File: config.mk
export PLATFORM = asap7
export DESIGN_NAME = multi_mode_counter_sched
export DESIGN_NICKNAME = d
export VERILOG_FILES = /design/src/rtl/multi_mode_counter_pkg.sv /design/src/rtl/rr_arbiter2.sv /design/src/rtl/multi_mode_counter_sched.sv
export SDC_FILE = /design/constraint.sdc
export NUM_CORES = 1
export LEC_CHECK = 0
export BUFFER_PORTS_ARGS = -buffer_cell BUFx2_ASAP7_75t_R
export CELL_PAD_IN_SITES_DETAIL_PLACEMENT = 0
export CELL_PAD_IN_SITES_GLOBAL_PLACEMENT = 1
export CORE_ASPECT_RATIO = 0.6
export CORE_MARGIN = 1
export CORE_UTILIZATION = 25
export CORNER = WC
export DETAILED_ROUTE_END_ITERATION = 12
export GPL_ROUTABILITY_DRIVEN = 0
export PLACE_DENSITY_LB_ADDON = 0.1
export SYNTH_ARGS = -nofsm -noshare
export SYNTH_HDL_FRONTEND = slang
export SYNTH_SLANG_ARGS = --single-unit
File: constraint.sdc
# times in ps, capacitances in fF
create_clock -name clk -period 450 [get_ports clk]
set_input_delay 67.5 -clock clk [delete_from_list [all_inputs] [get_ports clk]]
set_output_delay 67.5 -clock clk [all_outputs]
set_load 10 [all_outputs]
File: src/rtl/multi_mode_counter_pkg.sv
// Shared definitions for the multi-mode counter and its round scheduler.
//   - Counter mode encodings (drive ctr_mode)
//   - Counter "who" encodings (reported on ctr_who / done_who)
//   - Scheduler FSM state type
package multi_mode_counter_pkg;

  localparam logic [1:0] COUNT_UP_BY_1   = 2'b00;
  localparam logic [1:0] COUNT_UP_BY_2   = 2'b01;
  localparam logic [1:0] COUNT_DOWN_BY_1 = 2'b10;
  localparam logic [1:0] COUNT_DOWN_BY_2 = 2'b11;

  localparam logic [1:0] WHO_NONE   = 2'b00;
  localparam logic [1:0] WHO_LOSER  = 2'b01;
  localparam logic [1:0] WHO_WINNER = 2'b10;

  typedef enum logic [2:0] {
    CLR,
    IDLE,
    LOAD,
    RUN,
    DONE
  } sched_state_t;

endpackage

File: src/rtl/rr_arbiter2.sv
// Two-way round-robin arbiter.
// Ports:
//   clk     in  clock
//   rst     in  synchronous active-low reset (pointer -> requester 0)
//   req     in  [1:0] request vector
//   upd     in  pointer update strobe
//   upd_id  in  requester just served; priority moves to the other one
//   gnt     out [1:0] one-hot grant (combinational)
module rr_arbiter2 (
  input  logic       clk,
  input  logic       rst,
  input  logic [1:0] req,
  input  logic       upd,
  input  logic       upd_id,
  output logic [1:0] gnt
);

  logic ptr_q;

  always_ff @(posedge clk) begin
    if (!rst) begin
      ptr_q <= 1'b0;
    end else if (upd) begin
      ptr_q <= ~upd_id;
    end
  end

  always_comb begin
    gnt = 2'b00;
    case (req)
      2'b01:   gnt = 2'b01;
      2'b10:   gnt = 2'b10;
      2'b11:   gnt = ptr_q ? 2'b10 : 2'b01;
      default: gnt = 2'b00;
    endcase
  end

endmodule

File: src/rtl/multi_mode_counter_sched.sv
// Round scheduler sharing one multi_mode_counter between two requesters.
// Grants one requester per round, loads the counter with that requester's
// mode/initial value, waits for GAMEOVER or a timeout, reports the result
// and keeps a saturating win score per requester.
// Ports:
//   clk, rst                      clock, synchronous active-low reset
//   req, req_mode0/1, req_val0/1  requester side
//   gnt                           one-hot grant (combinational, IDLE only)
//   ctr_rst, ctr_mode, ctr_init, ctr_init_val   counter control
//   ctr_gameover, ctr_who         counter status
//   busy, done, done_id, done_who, done_timeout  round status/result
//   score0, score1                saturating win counts
module multi_mode_counter_sched
  import multi_mode_counter_pkg::*;
#(
  parameter int CNT_W   = 4,
  parameter int TIMEOUT = 255,
  parameter int TO_W    = 8,
  parameter int SCORE_W = 4
) (
  input  logic               clk,
  input  logic               rst,
  input  logic [1:0]         req,
  input  logic [1:0]         req_mode0,
  input  logic [1:0]         req_mode1,
  input  logic [CNT_W-1:0]   req_val0,
  input  logic [CNT_W-1:0]   req_val1,
  output logic [1:0]         gnt,
  output logic               ctr_rst,
  output logic [1:0]         ctr_mode,
  output logic               ctr_init,
  output logic [CNT_W-1:0]   ctr_init_val,
  input  logic               ctr_gameover,
  input  logic [1:0]         ctr_who,
  output logic               busy,
  output logic               done,
  output logic               done_id,
  output logic [1:0]         done_who,
  output logic               done_timeout,
  output logic [SCORE_W-1:0] score0,
  output logic [SCORE_W-1:0] score1
);

  localparam logic [TO_W-1:0] TIMER_LAST = TO_W'(TIMEOUT - 1);

  function automatic logic [SCORE_W-1:0] sat_inc(input logic [SCORE_W-1:0] s);
    return (&s) ? s : s + SCORE_W'(1);
  endfunction

  sched_state_t       state_q, state_d;
  logic               id_q;
  logic [1:0]         mode_q;
  logic [CNT_W-1:0]   val_q;
  logic [TO_W-1:0]    timer_q;
  logic               done_q;
  logic               done_id_q;
  logic [1:0]         done_who_q;
  logic               done_to_q;
  logic [SCORE_W-1:0] score0_q, score1_q;

  logic [1:0] arb_gnt;
  logic       arb_id;
  logic       grant_fire;
  logic       round_end;

  rr_arbiter2 u_arb (
    .clk    (clk),
    .rst    (rst),
    .req    (req),
    .upd    (state_q == DONE),
    .upd_id (id_q),
    .gnt    (arb_gnt)
  );

  assign arb_id     = arb_gnt[1];
  assign grant_fire = (state_q == IDLE) && (arb_gnt != 2'b00);
  // Gameover is tested first so it wins over a coincident timeout.
  assign round_end  = (state_q == RUN) && (ctr_gameover || (timer_q == TIMER_LAST));

  always_ff @(posedge clk) begin
    if (!rst) begin
      state_q <= CLR;
    end else begin
      state_q <= state_d;
    end
  end

  always_comb begin
    state_d  = state_q;
    gnt      = 2'b00;
    ctr_init = 1'b0;
    // Counter is also held in reset while the scheduler itself is in reset.
    ctr_rst  = !rst;
    case (state_q)
      CLR: begin
        ctr_rst = 1'b1;
        state_d = IDLE;
      end
      IDLE: begin
        gnt = arb_gnt;
        if (grant_fire) state_d = LOAD;
      end
      LOAD: begin
        ctr_init = 1'b1;
        state_d  = RUN;
      end
      RUN: begin
        if (round_end) state_d = DONE;
      end
      DONE: begin
        // A timed-out counter may be stalled; clear it before the next round.
        if (done_to_q) ctr_rst = 1'b1;
        state_d = IDLE;
      end
      default: state_d = CLR;
    endcase
  end

  always_ff @(posedge clk) begin
    if (!rst) begin
      id_q       <= 1'b0;
      mode_q     <= COUNT_UP_BY_1;
      val_q      <= '0;
      timer_q    <= '0;
      done_q     <= 1'b0;
      done_id_q  <= 1'b0;
      done_who_q <= WHO_NONE;
      done_to_q  <= 1'b0;
      score0_q   <= '0;
      score1_q   <= '0;
    end else begin
      if (grant_fire) begin
        id_q   <= arb_id;
        mode_q <= arb_id ? req_mode1 : req_mode0;
        val_q  <= arb_id ? req_val1 : req_val0;
      end

      if (state_q == LOAD) begin
        timer_q <= '0;
      end else if (state_q == RUN) begin
        timer_q <= timer_q + TO_W'(1);
      end

      done_q <= round_end;
      if (round_end) begin
        done_id_q  <= id_q;
        done_who_q <= ctr_gameover ? ctr_who : WHO_NONE;
        done_to_q  <= !ctr_gameover;
      end

      if ((state_q == DONE) && (done_who_q == WHO_WINNER)) begin
        if (id_q) score1_q <= sat_inc(score1_q);
        else      score0_q <= sat_inc(score0_q);
      end
    end
  end

  assign busy         = (state_q != IDLE);
  assign ctr_mode     = mode_q;
  assign ctr_init_val = val_q;
  assign done         = done_q;
  assign done_id      = done_id_q;
  assign done_who     = done_who_q;
  assign done_timeout = done_to_q;
  assign score0       = score0_q;
  assign score1       = score1_q;

endmodule

==> metrics.cfg, run 1 <==
[floorplanning]
die-area_um2=144
die_x_um=14.8
rows=28
start_util_pct=25.6
dieHeight_um=9.71
io_pins=43
core_area_um2=96.8

[sta]
finalSetupViolCount=0
worst_slack_ps=25.2
finalCriticalPeriod_ps=425
final.setup.tns_ps=0
hold_violations=0
fin_crit_sh_pct=94.4
slew_violations=0
slew_headroom_pct=56.1
tightest_slew_ps=140
max_clock_freq_mhz=2350
rsz0062_at_grt=false
clock_skew_ps=5.39

[critical_path]
worstReg2RegEnd=timer_q[2]$_SDFFE_PP0P_
arrival_ps=357
cp_num_cells=4
critPathSlowestCell=DFFHQNx1
crit_chain=BUFx2 -> AND3x1 -> OA211x2 -> BUFx3
worst_path_largest_cell_delay_ps=85
rrSetupSlack_ps=57
worst_setup_path_start_kind=register
endpoint_kind=output port
worst-path-buf-inv=2
worst-setup-path-type=reg2out
required_ps=383
r2r_cells=5
worstReg2RegStart=state_q[1]$_SDFFE_PN0P_
crit_family=buffers and inverters
critPathMaxFanout=6

[min_path]
hold_start=ctr_gameover
min_to=done_timeout$_SDFFE_PN0P_
min_path_cells=2
min_path_type=in2reg

[pwr]
combinationalPowerShare_pct=22.2
p_clk_share_pct=31.5
p_per_area_mw_per_mm2=5260
switching_share_pct=29.7
seqPwrFrac_pct=46.3
irDropWorstVdd_uv=982
power_leakage_nw=372
switchingPower_uw=45.9
p_int_uw=108

[finish]
n_antenna_cell=0
fillerInstances=483
syn_to_final_growth_pct=18.5
utilization_pct=30.3
mostFrequentLayoutCells=BUFx2, DFFHQNx1, INVx1, NAND2x1
final_common_cell=BUFx2
drive_above_1_share_pct=41.7
nets=258

[clocking]
tritoncts=built
cts_max_level=2
cts_buffers=5
clock-root-buffer=BUFx4
clkTransAtPathRegs_ps=33
clock_path_buffers=2
clk_latency_ps=79
cts_hold_buf=0
cts_sinks=32

[place]
port_buffers=42
dp_hpwl_um=377
pre_cts_ws_ps=48.4

[status]
status=complete, no violations

[synth]
synthCells=201
ys_seq_elements=32
synth_nets=220
yosys_warnings=1
yosysSeqAreaShare_pct=37.7
yosysUniqueCellTypes=28
synth_area_um2=24.8
syn_area_per_cell_um2=0.123

[routing]
antenna_left=0
drt_iter0_markers=50
vias_per_cell=5.97
dr_wl_m4_um=31
dr.max_layer_used=M5
drt_pass1_iterations=3
drc=0
routedWlPerCell_um=1.69
wl_m3_um=190
vias=1766
routed_wl_um=500
wl_m2_um=251

[global_routing]
grt_max_degree=23
grt_pass1_vias=1644
grt_pass1_wl_um=812
overflow=0
grtUsageTotal_pct=4.46

[job]
drv_cap=0

[cell families (layout without fill, tap and decap cells)]
group / count (synthesis) / in the layout / share of synthesized area [%]
AO/OA/AOI/OAI: 48 / 48 / 21.6
XOR/XNOR: 3 / 3 / 1.94
flip-flops: 32 / 32 / 37.7
buffers and inverters: 50 / 89 / 12.8
AND/OR/NAND/NOR: 68 / 68 / 26.0
[power groups by stage]
| stage | combinational (mW) | clock (mW) | sequential (mW) |
|---|---|---|---|
| 4_1_cts | 0.0331 | 0.0501 | 0.0721 |
| 5_1_grt | 0.0360 | 0.0525 | 0.0716 |
| 3_5_place_dp | 0.0323 | 0 | 0.0750 |
| 6_report | 0.0342 | 0.0486 | 0.0715 |
| 2_1_floorplan | 0.0296 | 0 | 0.0737 |
| 3_3_place_gp | 0.0326 | 0 | 0.0750 |
[routing by layer]
layer	vias up	track usage (%)
M7	-	0
M6	0	0
M5	0	2.12
M4	37	1.97
M3	70	6.58
M2	913	11.5
M1	746	-
[cell type report]
type / count / area, um2 / area share, %
clock buffers: 7 / 0.787 / 2.68
clock inverters: 1 / 0.0729 / 0.249
inverters: 28 / 1.25 / 4.27
multi-input cells: 119 / 12.2 / 41.7
flip-flops and latches: 32 / 9.35 / 31.9
well taps: 56 / 1.63 / 5.57
repair buffers: 53 / 3.99 / 13.6
[sequential cells by signal, indices dropped and copies added, names as in the netlist]
register and flops:
score0 4, timer_q 8, ctr_init_val 4, done_timeout 1, id_q 1, u_arb.ptr_q 1, state_q 3, done 1
score1 4, ctr_mode 2, done_id 1, done_who 2
[repair_timing]
action | 4_1_cts | 5_1_grt
resized for setup | 1 | 2
setup buffers | 3 | 2
setup endpoints to repair | 3 | 2
[cells in the mapped netlist (all sizes together)]
master  number  area [um2]
NAND2       14        1.28
BUF         22        1.92
OR2          4       0.350
OR3          8       0.700
AOI21        3       0.350
OAI21       11        1.28
OA211       11        1.28
AO22         1       0.131
AO21        12        1.05
OA21         8       0.816
NOR3         2       0.321
DFFHQN      32        9.33
INV         28        1.25
OR4          8       0.816
AOI221       1       0.204
AND3        13        1.15
OA31         1       0.219
AND4         2       0.204
AND2         8       0.700
NOR2         5       0.437
XOR2         2       0.321
OR5          4       0.467
XNOR2        1       0.160
[per-stage QoR]
step	cells	area [um2]	hold WS, ps	total power [mW]
after floorplan	201	24.8	71.7	0.103
after global placement	283	28.0	86.3	0.108
after global routing	296	29.3	17.9	0.160
after detailed placement	283	28.0	87.8	0.107
after CTS	294	29.1	17.5	0.155
final	296	29.3	20.0	0.154
[worst max path at each step]
stage	startpoint	to	slack, ps
2_1_floorplan	done_who[0]$_SDFFE_PN0P_	score1[3]$_SDFFE_PN0P_	81
5_1_grt	state_q[2]$_SDFFE_PN0P_	gnt[0]	4
3_5_place_dp	state_q[1]$_SDFFE_PN0P_	score1[3]$_SDFFE_PN0P_	48
6_report	state_q[2]$_SDFFE_PN0P_	gnt[0]	25
3_3_place_gp	state_q[1]$_SDFFE_PN0P_	score1[3]$_SDFFE_PN0P_	52
4_1_cts	state_q[1]$_SDFFE_PN0P_	gnt[0]	2
Note: power is estimated with default switching activity, not from simulation.
==> inputs of run 2 (changes only) <==
CORE_MARGIN = 2   (was 1)
==> run 2 against run 1 <==
Against the previous run:
- final cell count down 1.7%
- flip-flop and latch count unchanged
- clock skew down 1.1 ps
- first-iteration DRC count down 4.0%
- worst setup slack worse by 3.2 ps
- register-to-register slack better by 17 ps
- via count up 1.8%
- combinational power about the same
- largest cell class unchanged
- highest routed layer unchanged
==> metrics.cfg, run 2 (synthesized netlist as in run 1, its figures left out) <==
[critical_path]
critPathMaxFanout=5  ; -1
path_common_cell=BUFx2
worst-path-buf-inv=2  ; unchanged
worst_setup_path_start_kind=register
crit_chain=BUFx2 -> AND3x1 -> AND2x2 -> BUFx2
crit_family=buffers and inverters
endpoint_kind=output port
r2r_cells=5  ; unchanged
critPathSlowestCell=DFFHQNx1
required_ps=383  ; about the same
cp_num_cells=4  ; unchanged
worst_path_largest_cell_delay_ps=88  ; +3 ps
arrival_ps=361  ; +3 ps
worst-setup-path-type=reg2out

[routing]
drt_pass1_iterations=2  ; -1
routedWlPerCell_um=1.88  ; +11%
antenna_left=0  ; unchanged
routed_wl_um=547  ; +9.4%
drt_iter0_markers=48  ; -4.0%
vias_per_cell=6.18  ; +3.5%
drc=0  ; unchanged
vias=1797  ; +1.8%

[pwr]
power_leakage_nw=368  ; -1.1%
irDropWorstVdd_uv=1080  ; +10%
p_per_area_mw_per_mm2=5240  ; -0.46%

[sta]
fin_crit_sh_pct=95.1  ; +0.72 points
max_clock_freq_mhz=2340  ; -0.76%
clock_skew_ps=4.29  ; -1.10 ps
slew_violations=0  ; unchanged
finalCriticalPeriod_ps=428  ; +3.23 ps
finalSetupViolCount=0  ; unchanged
final.setup.tns_ps=0  ; unchanged
tightest_slew_ps=134  ; -6.11 ps
slew_headroom_pct=58.0  ; +1.9 points
hold_violations=0  ; unchanged
rsz0062_at_grt=false

[finish]
mostFrequentLayoutCells=BUFx2, DFFHQNx1, INVx1, NAND2x1
utilization_pct=31.3  ; +0.94 points
largest_register=timer_q
n_antenna_cell=0  ; unchanged
drive_above_1_share_pct=41.4  ; -0.32 points
nets=256  ; -0.78%
syn_to_final_growth_pct=17.3
largest_reg_flops=8  ; unchanged
final_common_cell=BUFx2

[floorplanning]
start_util_pct=26.6  ; +1.1 points
rows=27  ; -3.6%
io_pins=43  ; unchanged
dieHeight_um=11.7  ; +21%
die-area_um2=197  ; +37%
die_x_um=16.8  ; +13%
core_area_um2=92.9  ; -4.0%

[clocking]
clkTransAtPathRegs_ps=31  ; -2 ps
cts_buffers=5  ; unchanged
tritoncts=built
cts_sinks=32  ; unchanged
cts_max_level=2  ; unchanged
clock-root-buffer=BUFx4
clock_path_buffers=2  ; unchanged
clk_latency_ps=78  ; about the same

[min_path]
min_path_cells=2  ; unchanged
min_path_type=in2reg

[status]
status=complete, no violations

[global_routing]
grtUsageTotal_pct=3.43  ; -1.0 points
grt_max_degree=23  ; unchanged
grt_pass1_wl_um=846  ; +4.2%
grt_pass1_vias=1660  ; +0.97%
overflow=0  ; unchanged

[place]
port_buffers=42  ; unchanged
dp_hpwl_um=425  ; +13%

[job]
drv_cap=0  ; unchanged

run 2: cell types whose count changed in the layout (fill, tap and decap cells not counted), sizes merged:
cell	delta
BUF	-2
INV	-1
run 2: path summary, 6_finish.rpt:
kind                                    end                     from  slack, ps
hold reg to reg      score0[3]$_SDFFE_PN0P_   score0[3]$_SDFFE_PN0P_         86
setup / recovery                     gnt[1]  state_q[2]$_SDFFE_PN0P_         22
hold / removal    done_timeout$_SDFFE_PN0P_             ctr_gameover         16
setup reg to reg     score1[3]$_SDFFE_PN0P_  state_q[0]$_SDFFE_PN0P_         74
run 2: repair_timing:
action	CTS	global route
setup endpoints to repair	4	1
resized for setup	2	1
hold buffers	0	0
setup buffers	1	2
pin swaps	0	0
gates cloned	0	0
run 2: cell type report:
type / instances / area [um2]
fill: 459 / 63.9
multi-input combinational: 119 / 12.2
sequential: 32 / 9.36
timing repair buffer: 51 / 3.82
tap: 54 / 1.57
inverter: 28 / 1.25
clock buffer: 7 / 0.787
run 2: per-layer routing:
metal  routed length [um]  track usage, %  share of wire [%]  vias up
M1                      -               -                  -      741
M2                    247            8.06                 45      944
M3                    225            5.47                 41       76
M4                     46            2.08                8.4       36
M5                     27            1.30                4.9        0
M6                      0               0                  0        0
M7                      0               0                  0        -
run 2: through the flow:
step	cell area, um2	worst slack [ps]	hold WS [ps]	total power [mW]	cells
final	29.0	21.9	15.9	0.152	291
after global placement	27.9	55.4	86.3	0.108	281
after floorplan	24.8	81.1	71.7	0.103	201
after detailed placement	27.9	49.9	86.4	0.107	281
after CTS	28.8	1.37	14.2	0.153	289
after global routing	29.0	1.68	14.8	0.158	291
run 2: where the power goes:
group	internal, mW	leakage [nW]	switching (mW)
sequential	0.0698	83.9	0.00186
clock	0.0246	13.4	0.0217
combinational	0.0128	271	0.0210
total	0.107	368	0.0445
==> inputs of run 3 (changes only) <==
--- a/config.mk
+++ b/config.mk
@@ -7,3 +7,3 @@
 export LEC_CHECK = 0
-export BUFFER_PORTS_ARGS = -buffer_cell BUFx2_ASAP7_75t_R
+export BUFFER_PORTS_ARGS = -buffer_cell BUFx4_ASAP7_75t_R
 export CELL_PAD_IN_SITES_DETAIL_PLACEMENT = 0
==> constraint.sdc (replaced) <==
# times in ps, capacitances in fF
create_clock -name clk -period 450 [get_ports clk]
set_input_delay 90 -clock clk [delete_from_list [all_inputs] [get_ports clk]]
set_output_delay 90 -clock clk [all_outputs]
set_load 10 [all_outputs]
==> run 3 against run 2 <==
Against the previous run:
- global-route usage about the same
- critical path depth decreased by 1
- total power increased by 0.52%
- sequential share of layout area decreased by 1.6 points
- via count decreased by 2.2%
- worst setup slack got worse by 13 ps
- worst hold slack improved by 31 ps
- largest power group unchanged
==> metrics.cfg, run 3 (synthesized netlist as in run 1, its figures left out) <==
[status]
status=complete, no violations

[pwr]
p_int_uw=108  ; +0.69%
combinationalPowerShare_pct=24.4  ; +2.0 points
switching_share_pct=29.1  ; -0.15 points
p_clk_share_pct=28.6  ; -1.9 points
power_leakage_nw=424  ; +15%
irDropWorstVdd_uv=1300  ; +20%
switchingPower_uw=44.5  ; about the same
seqPwrFrac_pct=47.0  ; -0.2 points
p_per_area_mw_per_mm2=5010  ; -4.4%

[clocking]
clkTransAtPathRegs_ps=30  ; about the same
clock-root-buffer=BUFx4
clock_path_buffers=2  ; unchanged
clk_latency_ps=78  ; about the same
tritoncts=built
cts_buffers=5  ; unchanged
cts_sinks=32  ; unchanged
cts_hold_buf=0  ; unchanged
cts_max_level=2  ; unchanged

[finish]
syn_to_final_growth_pct=23.3
fillerInstances=474  ; +3.3%
n_antenna_cell=0  ; unchanged
drive_above_1_share_pct=42.7  ; +1.4 points
largest_register=timer_q
largest_reg_flops=8  ; unchanged
seq_area_um2=9.35  ; -0.16%
nets=259  ; +1.2%
multi_input_area_um2=12.3  ; +0.12%
mostFrequentLayoutCells=BUFx4, DFFHQNx1, INVx1, NAND2x1
final_common_cell=BUFx4
utilization_pct=32.9  ; +1.6 points

[floorplanning]
core_area_um2=92.9  ; unchanged
rows=27  ; unchanged
io_pins=43  ; unchanged
dieHeight_um=11.7  ; unchanged
start_util_pct=26.6  ; unchanged
die_x_um=16.8  ; unchanged
die-area_um2=197  ; unchanged

[routing]
vias=1758  ; -2.2%
vias_per_cell=5.96  ; -3.5%
drt_pass1_iterations=3  ; +1
routedWlPerCell_um=1.86  ; -1.2%
drc=0  ; unchanged
routed_wl_um=548  ; +0.18%
antenna_left=0  ; unchanged
drt_iter0_markers=42  ; -13%

[critical_path]
worst_path_largest_cell_delay_ps=113  ; +25 ps
crit_chain=AND3x2 -> OA211x2 -> BUFx4
crit_family=flip-flops
worst-path-buf-inv=1  ; -1
critPathMaxFanout=4  ; -1
critPathSlowestCell=DFFHQNx2
endpoint_kind=output port
arrival_ps=351  ; -9 ps
worst-setup-path-type=reg2out
worst_setup_path_start_kind=register
required_ps=360  ; -23 ps

[global_routing]
grtUsageTotal_pct=3.47  ; +0.042 points
grt_pass1_wl_um=856  ; +1.2%
grt_pass1_vias=1717  ; +3.4%
grt_max_degree=24  ; +4.3%
overflow=0  ; unchanged

[sta]
fin_worst_hold_slack_ps=46.8  ; +30.9 ps
slew_headroom_pct=68.7  ; +11 points
rsz0062_at_grt=true
hold_violations=0  ; unchanged
fin_crit_sh_pct=98.1  ; +2.9 points
finalSetupViolCount=0  ; unchanged
finalCriticalPeriod_ps=441  ; +13.1 ps
max_clock_freq_mhz=2270  ; -3.0%
slew_violations=0  ; unchanged
worst_slack_ps=8.77  ; -13.1 ps
clock_skew_ps=4.20  ; -0.0886 ps
tightest_slew_ps=100  ; -34.2 ps

[min_path]
min_path_type=in2reg

[job]
drv_cap=0  ; unchanged

[place]
port_buffers=42  ; unchanged
pre_cts_ws_ps=48.8  ; -1.07 ps
dp_hpwl_um=427  ; +0.38%

[run 3: final cells by class]
class                   instances  area share [%]
flip-flops and latches         32            30.6
clock buffers                   8            2.53
inverters                      28            4.15
repair buffers                 54            17.4
multi-input cells             119            40.2
well taps                      54            5.16
[run 3: timing repair]
action | 4_1_cts | 5_1_grt
endpoints found under the setup margin | 5 | 4
gates resized for setup | 3 | 4
setup buffers | 4 | 2
[run 3: final timing paths]
check / start / to / slack (ps) / cells past startpoint
worst max-delay path: state_q[1]$_SDFFE_PN0P_ / gnt[0] / 9 / 3
worst min-delay path: ctr_gameover / done_timeout$_SDFFE_PN0P_ / 47 / 2
worst min register to register: score1[3]$_SDFFE_PN0P_ / score1[3]$_SDFFE_PN0P_ / 86 / 1
worst max register to register: state_q[1]$_SDFFE_PN0P_ / timer_q[2]$_SDFFE_PP0P_ / 33 / 5
[run 3: metal layers]
metal	vias up	part of all wire (%)	wire length [um]	track usage [%]
M5	0	5.1	28	1.44
M4	37	8.8	48	2.14
M3	70	42	229	5.82
M1	748	-	-	-
M7	-	0	0	0
M6	0	0	0	0
M2	903	44	241	7.69
[run 3: metrics by stage]
step                      setup TNS [ps]  power [mW]  instances  area, um2
after floorplan                        0       0.103        201       24.8
after global routing               -4.58       0.159        295       30.5
final                                  0       0.153        295       30.5
after CTS                              0       0.154        293       30.3
after detailed placement               0       0.110        281       29.1
after global placement                 0       0.110        281       29.1
[run 3: power groups by stage]
stage               sequential [mW]  clock [mW]  combinational [mW]
floorplan                    0.0737           0              0.0296
global placement             0.0749           0              0.0356
detailed placement           0.0749           0              0.0353
CTS                          0.0719      0.0454              0.0372
global route                 0.0720      0.0476              0.0390
finish                       0.0719      0.0438              0.0373
